**src/rtl/uart_core_param.sv**
```systemverilog
// uart_core_param
//   Full-duplex UART transceiver: one TX serializer and one RX deserializer
//   sharing a single clock. Frame format is fixed at elaboration time:
//   1 start bit, DATA_BITS payload bits (LSB first), optional parity bit,
//   STOP_BITS stop bits, each bit CLKS_PER_BIT clocks long.
//
// Parameters
//   CLKS_PER_BIT  clocks per serial bit (>= 4, even)
//   DATA_BITS     payload bits per frame (5..9)
//   PARITY        0 = none, 1 = odd, 2 = even
//   STOP_BITS     1 or 2
//
// Ports
//   clk, rst        clock; asynchronous active-high reset
//   tx_data/valid   transmit payload and request (taken when tx_ready is high)
//   tx_ready        high only while the transmitter is idle
//   txd             serial output, idles high
//   rxd             serial input, asynchronous to clk
//   rx_data         last received payload
//   rx_valid        one-cycle pulse when rx_data and the error flags update
//   rx_parity_err   parity mismatch on the last frame
//   rx_frame_err    a stop bit was sampled low on the last frame
//   rx_busy         receiver is inside a frame or waiting for the line to idle
module uart_core_param #(
  parameter int CLKS_PER_BIT = 8,
  parameter int DATA_BITS    = 8,
  parameter int PARITY       = 0,
  parameter int STOP_BITS    = 1
) (
  input  logic                 clk,
  input  logic                 rst,
  input  logic [DATA_BITS-1:0] tx_data,
  input  logic                 tx_valid,
  output logic                 tx_ready,
  output logic                 txd,
  input  logic                 rxd,
  output logic [DATA_BITS-1:0] rx_data,
  output logic                 rx_valid,
  output logic                 rx_parity_err,
  output logic                 rx_frame_err,
  output logic                 rx_busy
);

  localparam int CW = $clog2(CLKS_PER_BIT);
  localparam int BW = $clog2(DATA_BITS);
  localparam logic [CW-1:0] CNT_LAST  = CW'(CLKS_PER_BIT - 1);
  localparam logic [CW-1:0] CNT_HALF  = CW'(CLKS_PER_BIT / 2 - 1);
  localparam logic [BW-1:0] DATA_LAST = BW'(DATA_BITS - 1);
  localparam logic [BW-1:0] STOP_LAST = BW'(STOP_BITS - 1);
  localparam logic          PAR_ODD   = (PARITY == 1);

  if (CLKS_PER_BIT < 4 || (CLKS_PER_BIT % 2) != 0) begin : g_bad_clks
    $error("uart_core_param: CLKS_PER_BIT must be >= 4 and even");
  end
  if (DATA_BITS < 5 || DATA_BITS > 9) begin : g_bad_data
    $error("uart_core_param: DATA_BITS must be in 5..9");
  end
  if (PARITY < 0 || PARITY > 2) begin : g_bad_parity
    $error("uart_core_param: PARITY must be 0, 1 or 2");
  end
  if (STOP_BITS < 1 || STOP_BITS > 2) begin : g_bad_stop
    $error("uart_core_param: STOP_BITS must be 1 or 2");
  end

  // ---------------------------------------------------------------- TX
  typedef enum logic [2:0] {TX_IDLE, TX_START, TX_DATA, TX_PAR, TX_STOP} tx_state_e;

  tx_state_e              tx_state_q, tx_state_d;
  logic [CW-1:0]          tx_cnt_q, tx_cnt_d;
  logic [BW-1:0]          tx_bit_q, tx_bit_d;
  logic [DATA_BITS-1:0]   tx_shift_q, tx_shift_d;
  logic                   tx_par_q, tx_par_d;
  logic                   txd_q, txd_d;
  logic                   tx_ready_q, tx_ready_d;

  // txd is registered: every transition decides the next line level so the
  // output changes exactly on bit boundaries.
  always_comb begin
    tx_state_d = tx_state_q;
    tx_cnt_d   = tx_cnt_q;
    tx_bit_d   = tx_bit_q;
    tx_shift_d = tx_shift_q;
    tx_par_d   = tx_par_q;
    txd_d      = txd_q;
    tx_ready_d = tx_ready_q;
    case (tx_state_q)
      TX_IDLE: begin
        if (tx_valid && tx_ready_q) begin
          tx_state_d = TX_START;
          tx_shift_d = tx_data;
          tx_par_d   = (^tx_data) ^ PAR_ODD;
          tx_cnt_d   = '0;
          txd_d      = 1'b0;
          tx_ready_d = 1'b0;
        end
      end
      TX_START: begin
        if (tx_cnt_q == CNT_LAST) begin
          tx_cnt_d   = '0;
          tx_bit_d   = '0;
          tx_state_d = TX_DATA;
          txd_d      = tx_shift_q[0];
        end else begin
          tx_cnt_d = tx_cnt_q + 1'b1;
        end
      end
      TX_DATA: begin
        if (tx_cnt_q == CNT_LAST) begin
          tx_cnt_d = '0;
          if (tx_bit_q == DATA_LAST) begin
            tx_bit_d = '0;
            if (PARITY != 0) begin
              tx_state_d = TX_PAR;
              txd_d      = tx_par_q;
            end else begin
              tx_state_d = TX_STOP;
              txd_d      = 1'b1;
            end
          end else begin
            // Shift the next payload bit into position 0.
            tx_bit_d   = tx_bit_q + 1'b1;
            tx_shift_d = tx_shift_q >> 1;
            txd_d      = tx_shift_q[1];
          end
        end else begin
          tx_cnt_d = tx_cnt_q + 1'b1;
        end
      end
      TX_PAR: begin
        if (tx_cnt_q == CNT_LAST) begin
          tx_cnt_d   = '0;
          tx_bit_d   = '0;
          tx_state_d = TX_STOP;
          txd_d      = 1'b1;
        end else begin
          tx_cnt_d = tx_cnt_q + 1'b1;
        end
      end
      TX_STOP: begin
        if (tx_cnt_q == CNT_LAST) begin
          tx_cnt_d = '0;
          if (tx_bit_q == STOP_LAST) begin
            tx_bit_d   = '0;
            tx_state_d = TX_IDLE;
            tx_ready_d = 1'b1;
            txd_d      = 1'b1;
          end else begin
            tx_bit_d = tx_bit_q + 1'b1;
          end
        end else begin
          tx_cnt_d = tx_cnt_q + 1'b1;
        end
      end
      default: begin
        tx_state_d = TX_IDLE;
        tx_ready_d = 1'b1;
        txd_d      = 1'b1;
        tx_cnt_d   = '0;
        tx_bit_d   = '0;
      end
    endcase
  end

  always_ff @(posedge clk or posedge rst) begin
    if (rst) begin
      tx_state_q <= TX_IDLE;
      tx_cnt_q   <= '0;
      tx_bit_q   <= '0;
      tx_shift_q <= '0;
      tx_par_q   <= 1'b0;
      txd_q      <= 1'b1;
      tx_ready_q <= 1'b1;
    end else begin
      tx_state_q <= tx_state_d;
      tx_cnt_q   <= tx_cnt_d;
      tx_bit_q   <= tx_bit_d;
      tx_shift_q <= tx_shift_d;
      tx_par_q   <= tx_par_d;
      txd_q      <= txd_d;
      tx_ready_q <= tx_ready_d;
    end
  end

  assign txd      = txd_q;
  assign tx_ready = tx_ready_q;

  // ---------------------------------------------------------------- RX
  typedef enum logic [2:0] {RX_IDLE, RX_START, RX_DATA, RX_PAR, RX_STOP, RX_WAIT_IDLE} rx_state_e;

  logic                   rx_sync1_q, rx_sync2_q;
  logic                   rxs;
  rx_state_e              rx_state_q, rx_state_d;
  logic [CW-1:0]          rx_cnt_q, rx_cnt_d;
  logic [BW-1:0]          rx_bit_q, rx_bit_d;
  logic [DATA_BITS-1:0]   rx_shift_q, rx_shift_d;
  logic                   rx_perr_q, rx_perr_d;   // flags of the frame in flight
  logic                   rx_ferr_q, rx_ferr_d;
  logic [DATA_BITS-1:0]   rx_data_q, rx_data_d;
  logic                   rx_valid_q, rx_valid_d;
  logic                   rx_parity_err_q, rx_parity_err_d;
  logic                   rx_frame_err_q, rx_frame_err_d;
  logic                   rx_busy_q, rx_busy_d;
  logic                   rx_ferr_now;

  assign rxs = rx_sync2_q;

  always_comb begin
    rx_state_d      = rx_state_q;
    rx_cnt_d        = rx_cnt_q;
    rx_bit_d        = rx_bit_q;
    rx_shift_d      = rx_shift_q;
    rx_perr_d       = rx_perr_q;
    rx_ferr_d       = rx_ferr_q;
    rx_data_d       = rx_data_q;
    rx_valid_d      = 1'b0;
    rx_parity_err_d = rx_parity_err_q;
    rx_frame_err_d  = rx_frame_err_q;
    rx_ferr_now     = rx_ferr_q | ~rxs;
    case (rx_state_q)
      RX_IDLE: begin
        if (!rxs) begin
          rx_state_d = RX_START;
          rx_cnt_d   = '0;
          rx_perr_d  = 1'b0;
          rx_ferr_d  = 1'b0;
        end
      end
      RX_START: begin
        // Half a bit in: recheck the line so short glitches are dropped and
        // every later sample lands mid-bit.
        if (rx_cnt_q == CNT_HALF) begin
          rx_cnt_d = '0;
          rx_bit_d = '0;
          rx_state_d = rxs ? RX_IDLE : RX_DATA;
        end else begin
          rx_cnt_d = rx_cnt_q + 1'b1;
        end
      end
      RX_DATA: begin
        if (rx_cnt_q == CNT_LAST) begin
          rx_cnt_d   = '0;
          rx_shift_d = {rxs, rx_shift_q[DATA_BITS-1:1]};
          if (rx_bit_q == DATA_LAST) begin
            rx_bit_d   = '0;
            rx_state_d = (PARITY != 0) ? RX_PAR : RX_STOP;
          end else begin
            rx_bit_d = rx_bit_q + 1'b1;
          end
        end else begin
          rx_cnt_d = rx_cnt_q + 1'b1;
        end
      end
      RX_PAR: begin
        if (rx_cnt_q == CNT_LAST) begin
          rx_cnt_d   = '0;
          rx_bit_d   = '0;
          rx_perr_d  = rxs ^ (^rx_shift_q) ^ PAR_ODD;
          rx_state_d = RX_STOP;
        end else begin
          rx_cnt_d = rx_cnt_q + 1'b1;
        end
      end
      RX_STOP: begin
        if (rx_cnt_q == CNT_LAST) begin
          rx_cnt_d  = '0;
          rx_ferr_d = rx_ferr_now;
          if (rx_bit_q == STOP_LAST) begin
            rx_bit_d        = '0;
            rx_valid_d      = 1'b1;
            rx_data_d       = rx_shift_q;
            rx_parity_err_d = rx_perr_q;
            rx_frame_err_d  = rx_ferr_now;
            // A low stop bit may be a break; wait for the line to return high.
            rx_state_d      = rx_ferr_now ? RX_WAIT_IDLE : RX_IDLE;
          end else begin
            rx_bit_d = rx_bit_q + 1'b1;
          end
        end else begin
          rx_cnt_d = rx_cnt_q + 1'b1;
        end
      end
      RX_WAIT_IDLE: begin
        if (rxs) begin
          rx_state_d = RX_IDLE;
        end
      end
      default: begin
        rx_state_d = RX_IDLE;
        rx_cnt_d   = '0;
        rx_bit_d   = '0;
      end
    endcase
    rx_busy_d = (rx_state_d != RX_IDLE);
  end

  always_ff @(posedge clk or posedge rst) begin
    if (rst) begin
      rx_sync1_q      <= 1'b1;
      rx_sync2_q      <= 1'b1;
      rx_state_q      <= RX_IDLE;
      rx_cnt_q        <= '0;
      rx_bit_q        <= '0;
      rx_shift_q      <= '0;
      rx_perr_q       <= 1'b0;
      rx_ferr_q       <= 1'b0;
      rx_data_q       <= '0;
      rx_valid_q      <= 1'b0;
      rx_parity_err_q <= 1'b0;
      rx_frame_err_q  <= 1'b0;
      rx_busy_q       <= 1'b0;
    end else begin
      rx_sync1_q      <= rxd;
      rx_sync2_q      <= rx_sync1_q;
      rx_state_q      <= rx_state_d;
      rx_cnt_q        <= rx_cnt_d;
      rx_bit_q        <= rx_bit_d;
      rx_shift_q      <= rx_shift_d;
      rx_perr_q       <= rx_perr_d;
      rx_ferr_q       <= rx_ferr_d;
      rx_data_q       <= rx_data_d;
      rx_valid_q      <= rx_valid_d;
      rx_parity_err_q <= rx_parity_err_d;
      rx_frame_err_q  <= rx_frame_err_d;
      rx_busy_q       <= rx_busy_d;
    end
  end

  assign rx_data       = rx_data_q;
  assign rx_valid      = rx_valid_q;
  assign rx_parity_err = rx_parity_err_q;
  assign rx_frame_err  = rx_frame_err_q;
  assign rx_busy       = rx_busy_q;

endmodule

```
**config.mk**
```make
export PLATFORM = asap7
export DESIGN_NAME = uart_core_param
export DESIGN_NICKNAME = d
export VERILOG_FILES = /design/src/rtl/uart_core_param.sv
export SDC_FILE = /design/constraint.sdc
export NUM_CORES = 1
export LEC_CHECK = 0
export BUFFER_PORTS_ARGS = -buffer_cell BUFx2_ASAP7_75t_R
export CAP_MARGIN = 25
export CORE_MARGIN = 0.5
export CORE_UTILIZATION = 48
export CORNER = WC
export CTS_CLUSTER_SIZE = 14
export DETAILED_ROUTE_END_ITERATION = 7
export PLACE_DENSITY = 0.71
export RECOVER_POWER = 25
export SYNTH_ARGS = -nofsm -noshare
export SYNTH_HDL_FRONTEND = slang
export SYNTH_SLANG_ARGS = --single-unit
```
**constraint.sdc**
```tcl
# times in ps, capacitances in fF
create_clock -name clk -period 1052 [get_ports clk]
set_input_delay 52.6 -clock clk [delete_from_list [all_inputs] [get_ports clk]]
set_output_delay 52.6 -clock clk [all_outputs]
set_load 1 [all_outputs]
```
==> results of run 1 <==
[metrics by stage]
step                      std cells  setup slack (ps)
final                           435             537.2
after global routing            435             516.0
after CTS                       434             538.6
after detailed placement        421             550.6
after global placement          421             560.6
after floorplan                 342             628.5
[state kept, by name (all words and copies together) (netlist names)]
signal and count:
tx_ready 1, rx_sync1_q 1, rx_valid 1, tx_shift_q 8, rx_data 8, txd 1, rx_cnt_q 3, rx_shift_q 8
rx_ferr_q 1, rx_bit_q 3, rx_perr_q 1, rx_parity_err 1, tx_cnt_q 3, tx_state_q 3, tx_bit_q 3, rx_frame_err 1
rx_sync2_q 1, rx_busy 1, rx_state_q 3
[power groups by stage]
stage	registers (mW)	logic (mW)	clock network (mW)
final	0.0812	0.107	0.0251
after global routing	0.0829	0.113	0.0268
after CTS	0.0812	0.107	0.0258
after detailed placement	0.0825	0.107	0
after global placement	0.0821	0.106	0
after floorplan	0.0748	0.108	0
[worst register-to-register path, delay by kind of cell (launching register included)]
| kind | cells | stage delay [ps] |
|---|---|---|
| AO/OA/AOI/OAI | 1 | 31 |
| buffers and inverters | 1 | 81 |
| flip-flops | 1 | 171 |
| AND/OR/NAND/NOR | 3 | 206 |
[worst max-delay path by stage]
stage / endpoint / slack, ps / cells past startpoint
after floorplan: tx_state_q[0]$_DFFE_PP0P_ / 629 / 6
after global placement: rx_bit_q[2]$_DFFE_PP0P_ / 561 / 5
after detailed placement: rx_bit_q[2]$_DFFE_PP0P_ / 551 / 5
after CTS: rx_bit_q[2]$_DFFE_PP0P_ / 539 / 5
after global routing: rx_bit_q[2]$_DFFE_PP0P_ / 516 / 5
final: rx_bit_q[2]$_DFFE_PP0P_ / 537 / 5
[logic make-up (layout without fill, tap and decap cells)]
logic type / Yosys count / in the layout / share of synthesized area
other cells: 1 / 52 / 0.001031
flops: 52 / 52 / 0.4644
simple gates: 89 / 89 / 0.1962
compound gates: 85 / 85 / 0.2223
buf+inv: 53 / 78 / 0.07454
xor+xnor: 11 / 11 / 0.04157
[per-layer routing]
metal / track usage / up-vias / share of wire / wire length, um
M7: 0 / - / 0 / 0
M6: 0 / 0 / 0 / 0
M5: 0.01728 / 0 / 0.020 / 13
M4: 0.02111 / 19 / 0.067 / 43
M3: 0.1570 / 117 / 0.52 / 334
M2: 0.1760 / 1573 / 0.39 / 249
M1: - / 1081 / - / -
[cell type report]
class,count,area [um^2],area share
clock inverter,1,0.1021,0.002110
inverter,38,1.677,0.03466
multi-input combinational,185,19.52,0.4036
sequential,52,19.71,0.4075
tap,68,1.983,0.04099
tie,52,2.274,0.04702
timing repair buffer,32,2.333,0.04822
clock buffer,7,0.7727,0.01597
[cells in the mapped netlist, drive strengths merged (3+ instances only)]
cell | instances | area, um^2
OA21 | 16 | 1.633
INV | 38 | 1.677
XNOR2 | 9 | 1.443
OR2 | 5 | 0.4374
OAI21 | 4 | 0.4666
AO21 | 23 | 2.012
OR4 | 3 | 0.3208
AOI21 | 17 | 1.983
OAI22 | 3 | 0.4374
OA211 | 11 | 1.283
NAND2 | 31 | 2.712
NOR2 | 8 | 0.6998
AND2 | 12 | 1.050
AO32 | 3 | 0.3499
AND4 | 7 | 0.7290
OR3 | 7 | 0.6269
NOR3 | 4 | 0.6415
BUF | 15 | 1.487
DFFASRHQN | 52 | 19.71
AND3 | 10 | 0.8748
==> impl_metrics.py, run 1 <==
metrics = {
    "setup_path": {
        "path_cells": "INVx1, OR4x1, NAND2x1, AND4x1, AO221x1",
        "cp_slowest_stage_delay_ps": 171,
        "critPathKind": "reg -> reg",
        "crit_family": "simple AND/OR/NAND/NOR gates",
        "path_buf_inv": 1,
        "start_kind": "flip-flop",
        "critical_path_arrival_ps": 575,
        "crit_slowest_cell": "DFFASRHQNx1",
        "startpoint": "rx_state_q[0]$_DFF_PP0_",
        "r2r_cells": 5,
        "crit_fanout": 14,
        "rr_endpoint": "rx_bit_q[2]$_DFFE_PP0P_",
        "critPathCaptureType": "flip-flop",
        "cp.required_ps": 1113,
        "r2r_start": "rx_state_q[0]$_DFF_PP0_",
        "r2r_slack_ps": 537,
    },
    "worst_hold_path": {
        "holdPathEnd": "tx_shift_q[6]$_DFFE_PP0P_",
        "min_path_cells": 4,
        "hold_start": "tx_data[6]",
        "hold_class": "in -> reg",
    },
    "yosys": {
        "synth-warning-count": 1,
        "synthesis.area_um2": 42.44,
        "ys_async_sr_fraction": 1.000,
        "synthCells": 291,
        "synth_ff_type": "DFFASRHQNx1",
        "synth-seq-area-share": 0.4644,
        "syn_area_per_cell_um2": 0.1458,
        "ys_seq_elements": 52,
        "synth_cell_type_count": 38,
    },
    "clock_network": {
        "cts_setup_buffers": 0,
        "cts.sinks": 52,
        "cts_buffer_depth": 2,
        "cts_root_buf": "BUFx2",
        "tritoncts": "built",
        "clock_latency_ps": 87,
        "cts-htree-levels": 2,
        "cts_made_buffers": 5,
        "clkTransAtPathRegs_ps": 72,
        "post_cts_resized": 0,
        "cts_hold_buf": 5,
    },
    "layout": {
        "drive_gt1_frac": 0.2779,
        "finish.utilization": 0.5641,
        "mostFrequentLayoutCells": "52 x DFFASRHQNx1, 52 x TIEHIx1, 37 x INVx1, 37 x BUFx2, 31 x NAND2x1",
        "final_area_um2": 48.38,
        "fin_nets": 378,
        "num_antenna_cells": 0,
        "fillers": 439,
        "synthToLayoutAreaGrowth_pct": 13.98,
    },
    "sta": {
        "rsz0062_at_grt": "no",
        "fin_setup_tns_ps": 0,
        "fmax_mhz": 1943,
        "hold_violations": 0,
        "worst_pin_slew_ps": 359.8,
        "slew_viol_final": 28,
        "relSlewSlack": -0.1245,
        "final-setup-viol-count": 0,
        "fin_skew_ps": 9.616,
        "fin_crit_ps": 514.8,
        "min_period_over_period": 0.4893,
        "holdWs_ps": 12.32,
    },
    "pwr": {
        "pwr-share-seq": 0.381,
        "switching_share": 0.3975,
        "peakVddDrop_mv": 1.466,
        "p_int_mw": 0.1279,
        "p_sw_mw": 0.08466,
        "combPwrFrac": 0.501,
        "p_per_area_nw_per_um2": 4403,
        "leakagePower_nw": 457.2,
        "power_mw": 0.2130,
        "clockPowerShare": 0.118,
    },
    "placement": {
        "gp_congestion": 0.5070,
        "port_buffers": 25,
        "dp_hpwl_um": 481.1,
        "placed_cell_area_um2": 47.08,
    },
    "floorplanning": {
        "fp.dieArea_um2": 108.2,
        "start_util": 0.4949,
        "core_area_um2": 85.76,
        "io_pins": 26,
        "die_w_um": 10.40,
        "die_y_um": 10.40,
        "row_count": 34,
    },
    "grt": {
        "grt_max_degree": 28,
        "grt_pass1_vias": 2443,
        "grt_pass1_wl_um": 1088,
        "overflow": 0,
        "grt_use_total": 0.07588,
    },
    "drt": {
        "drtIter0Drc": 44,
        "drtAntennaViolNets": 0,
        "drc_errors": 0,
        "wl_um": 641,
        "vias": 2790,
        "wl_per_cell_um": 1.474,
        "vias_per_cell": 6.414,
        "drt-pass1-iter-count": 3,
    },
    "run_status": {
        "run_status": "finished, violations left",
        "violations": "max-slew violations",
    },
    "job": {
        "maxCapViolations": 0,
    },
}
Note: power is estimated with default switching activity, not from simulation.
==> run 2: changes to the inputs <==
--- a/config.mk
+++ b/config.mk
@@ -12,7 +12,7 @@
 export CORNER = WC
 export CTS_CLUSTER_SIZE = 14
 export DETAILED_ROUTE_END_ITERATION = 7
-export PLACE_DENSITY = 0.71
+export PLACE_DENSITY = 0.74
 export RECOVER_POWER = 25
 export SYNTH_ARGS = -nofsm -noshare
 export SYNTH_HDL_FRONTEND = slang
==> constraint.sdc (replaced) <==
# times in ps, capacitances in fF
create_clock -name clk -period 450 [get_ports clk]
set_input_delay 22.5 -clock clk [delete_from_list [all_inputs] [get_ports clk]]
set_output_delay 22.5 -clock clk [all_outputs]
set_load 1 [all_outputs]
==> run 2 against run 1 <==
Compared with the run above:
- register-to-register slack worse by 510 ps
- the flow still finishes with violations (max-slew violations)
- worst setup slack worse by 510 ps
- clock skew grew 3.2 ps
- critical endpoint is now tx_shift_q[5]$_DFFE_PP0P_
- final cell count up 5.7%
- critical path type unchanged
- fmax is 21% higher
- largest cell class unchanged
- hold slack worse by 3.0 ps
==> impl_metrics.py, run 2 (same netlist as run 1, synthesis figures left out) <==
metrics = {
    "run_status": {
        "run_status": "finished, violations left",
        "violations": "max-slew violations",
    },
    "floorplanning": {
        "die_y_um": 10.40,
        "io_pins": 26,
        "fp.dieArea_um2": 108.2,
        "core_area_um2": 85.76,
        "start_util": 0.4949,
        "row_count": 34,
        "die_w_um": 10.40,
    },
    "clock_network": {
        "tritoncts": "built",
        "post_cts_resized": 0,
        "cts.sinks": 52,
        "cts-htree-levels": 2,
        "clkTransAtPathRegs_ps": 72,
        "cts_buffer_depth": 2,
        "cts_root_buf": "BUFx2",
        "cts_hold_buf": 16,
        "cts_made_buffers": 5,
        "clock_latency_ps": 89,
        "cts_setup_buffers": 0,
    },
    "pwr": {
        "p_int_mw": 0.2968,
        "leakagePower_nw": 479.8,
        "power_mw": 0.5014,
        "pwr-share-seq": 0.354,
        "peakVddDrop_mv": 3.108,
        "switching_share": 0.4072,
        "clockPowerShare": 0.093,
        "p_sw_mw": 0.2041,
        "p_per_area_nw_per_um2": 10040,
        "combPwrFrac": 0.553,
    },
    "grt": {
        "grt_use_total": 0.08031,
        "grt_max_degree": 32,
        "grt_pass1_wl_um": 1167,
        "overflow": 0,
        "grt_pass1_vias": 2671,
    },
    "drt": {
        "wl_m2_um": 266,
        "wl_m3_um": 350,
        "wl_m4_um": 50,
        "drtIter0Drc": 56,
        "vias_per_cell": 6.291,
        "highest_layer": "M5",
        "drtAntennaViolNets": 0,
        "drc_errors": 0,
        "wl_um": 684,
        "drt-pass1-iter-count": 4,
        "wl_per_cell_um": 1.487,
        "vias": 2894,
    },
    "sta": {
        "hold_violations": 0,
        "fin_setup_tns_ps": 0,
        "fin_skew_ps": 12.86,
        "rsz0062_at_grt": "no",
        "final-setup-viol-count": 0,
        "fin_crit_ps": 425.8,
        "relSlewSlack": -0.3736,
        "worst_pin_slew_ps": 439.5,
        "min_period_over_period": 0.9462,
        "slew_viol_final": 32,
        "fmax_mhz": 2349,
    },
    "setup_path": {
        "startpoint": "tx_state_q[2]$_DFFE_PP0P_",
        "r2r_cells": 5,
        "critPathCaptureType": "flip-flop",
        "critical_path_arrival_ps": 485,
        "crit_slowest_cell": "DFFASRHQNx1",
        "cp.required_ps": 509,
        "rr_endpoint": "tx_shift_q[5]$_DFFE_PP0P_",
        "start_kind": "flip-flop",
        "crit_fanout": 8,
        "r2r_slack_ps": 24,
        "crit_end": "tx_shift_q[5]$_DFFE_PP0P_",
        "r2r_start": "tx_state_q[2]$_DFFE_PP0P_",
        "critPathKind": "reg -> reg",
        "cp_slowest_stage_delay_ps": 135,
        "path_cells": "AND3x1, OAI21x1, AND4x1, OA211x2, AOI21x1",
    },
    "placement": {
        "port_buffers": 25,
        "gp_congestion": 0.5328,
        "dp_hpwl_um": 512.1,
    },
    "layout": {
        "synthToLayoutAreaGrowth_pct": 17.69,
        "drive_gt1_frac": 0.3240,
        "final_common_cell": "BUFx2",
        "mostFrequentLayoutCells": "63 x BUFx2, 52 x DFFASRHQNx1, 52 x TIEHIx1, 37 x INVx1, 31 x NAND2x1",
        "num_antenna_cells": 0,
        "fin_nets": 403,
        "finish.utilization": 0.5825,
    },
    "worst_hold_path": {
        "hold_class": "in -> reg",
    },
    "job": {
        "maxCapViolations": 0,
    },
}
[run 2: cell count changes in the layout (fill, tap and decap cells not counted)]
| cell | previous run | this run |
|---|---|---|
| BUFx10 | 2 | 0 |
| INVx3 | 0 | 1 |
| INVx6 | 0 | 1 |
| BUFx2 | 37 | 63 |
| INVx5 | 1 | 0 |
[run 2: power by group through the flow]
stage,registers (mW),clock network (mW),logic [mW]
CTS,0.177,0.0481,0.277
floorplan,0.175,0,0.253
detailed placement,0.180,0,0.275
global route,0.180,0.0508,0.291
global placement,0.179,0,0.272
finish,0.177,0.0467,0.277
[run 2: worst min path at each step]
stage / endpoint / from / slack, ps / depth (start not counted)
finish: tx_shift_q[6]$_DFFE_PP0P_ / tx_data[6] / 9 / 5
global route: tx_shift_q[0]$_DFFE_PP0P_ / tx_data[0] / 4 / 5
CTS: tx_state_q[0]$_DFFE_PP0P_ / rst / 5 / 3
detailed placement: rx_sync1_q$_DFF_PP1_ / rxd / 29 / 1
global placement: rx_sync1_q$_DFF_PP1_ / rxd / 30 / 1
floorplan: rx_sync1_q$_DFF_PP1_ / rxd / 4 / 0
[run 2: through the flow]
| step | hold slack [ps] | instance area [um^2] | std cells | setup slack, ps |
|---|---|---|---|---|
| 4_1_cts | 5.250 | 49.97 | 460 | 26.28 |
| 2_1_floorplan | 3.643 | 44.67 | 342 | 26.50 |
| 3_3_place_gp | 29.54 | 48.17 | 436 | 37.03 |
| 3_5_place_dp | 29.42 | 48.17 | 436 | 31.19 |
| 6_report | 9.304 | 49.95 | 460 | 24.20 |
| 5_1_grt | 4.457 | 49.95 | 460 | 10.95 |
[run 2: critical path: cells and delay by family (launching register included)]
| kind | cells | cell delay [ps] |
|---|---|---|
| and+or+nand+nor | 2 | 127 |
| DFF | 1 | 135 |
| AOI/OAI and AO/OA | 3 | 135 |
[run 2: layout make-up]
| class | instances | area [um^2] |
|---|---|---|
| clock inverter | 2 | 0.1895 |
| tap | 68 | 1.983 |
| multi-input combinational | 185 | 19.52 |
| clock buffer | 6 | 0.4374 |
| timing repair buffer | 57 | 4.155 |
| tie | 52 | 2.274 |
| fill | 445 | 35.81 |
| inverter | 38 | 1.677 |
| sequential | 52 | 19.71 |
[run 2: routing by layer]
metal	GRT usage	vias to the layer above
M5	0.01728	0
M6	0	0
M3	0.1650	135
M4	0.01889	29
M2	0.1921	1599
M1	-	1131
M7	0	-
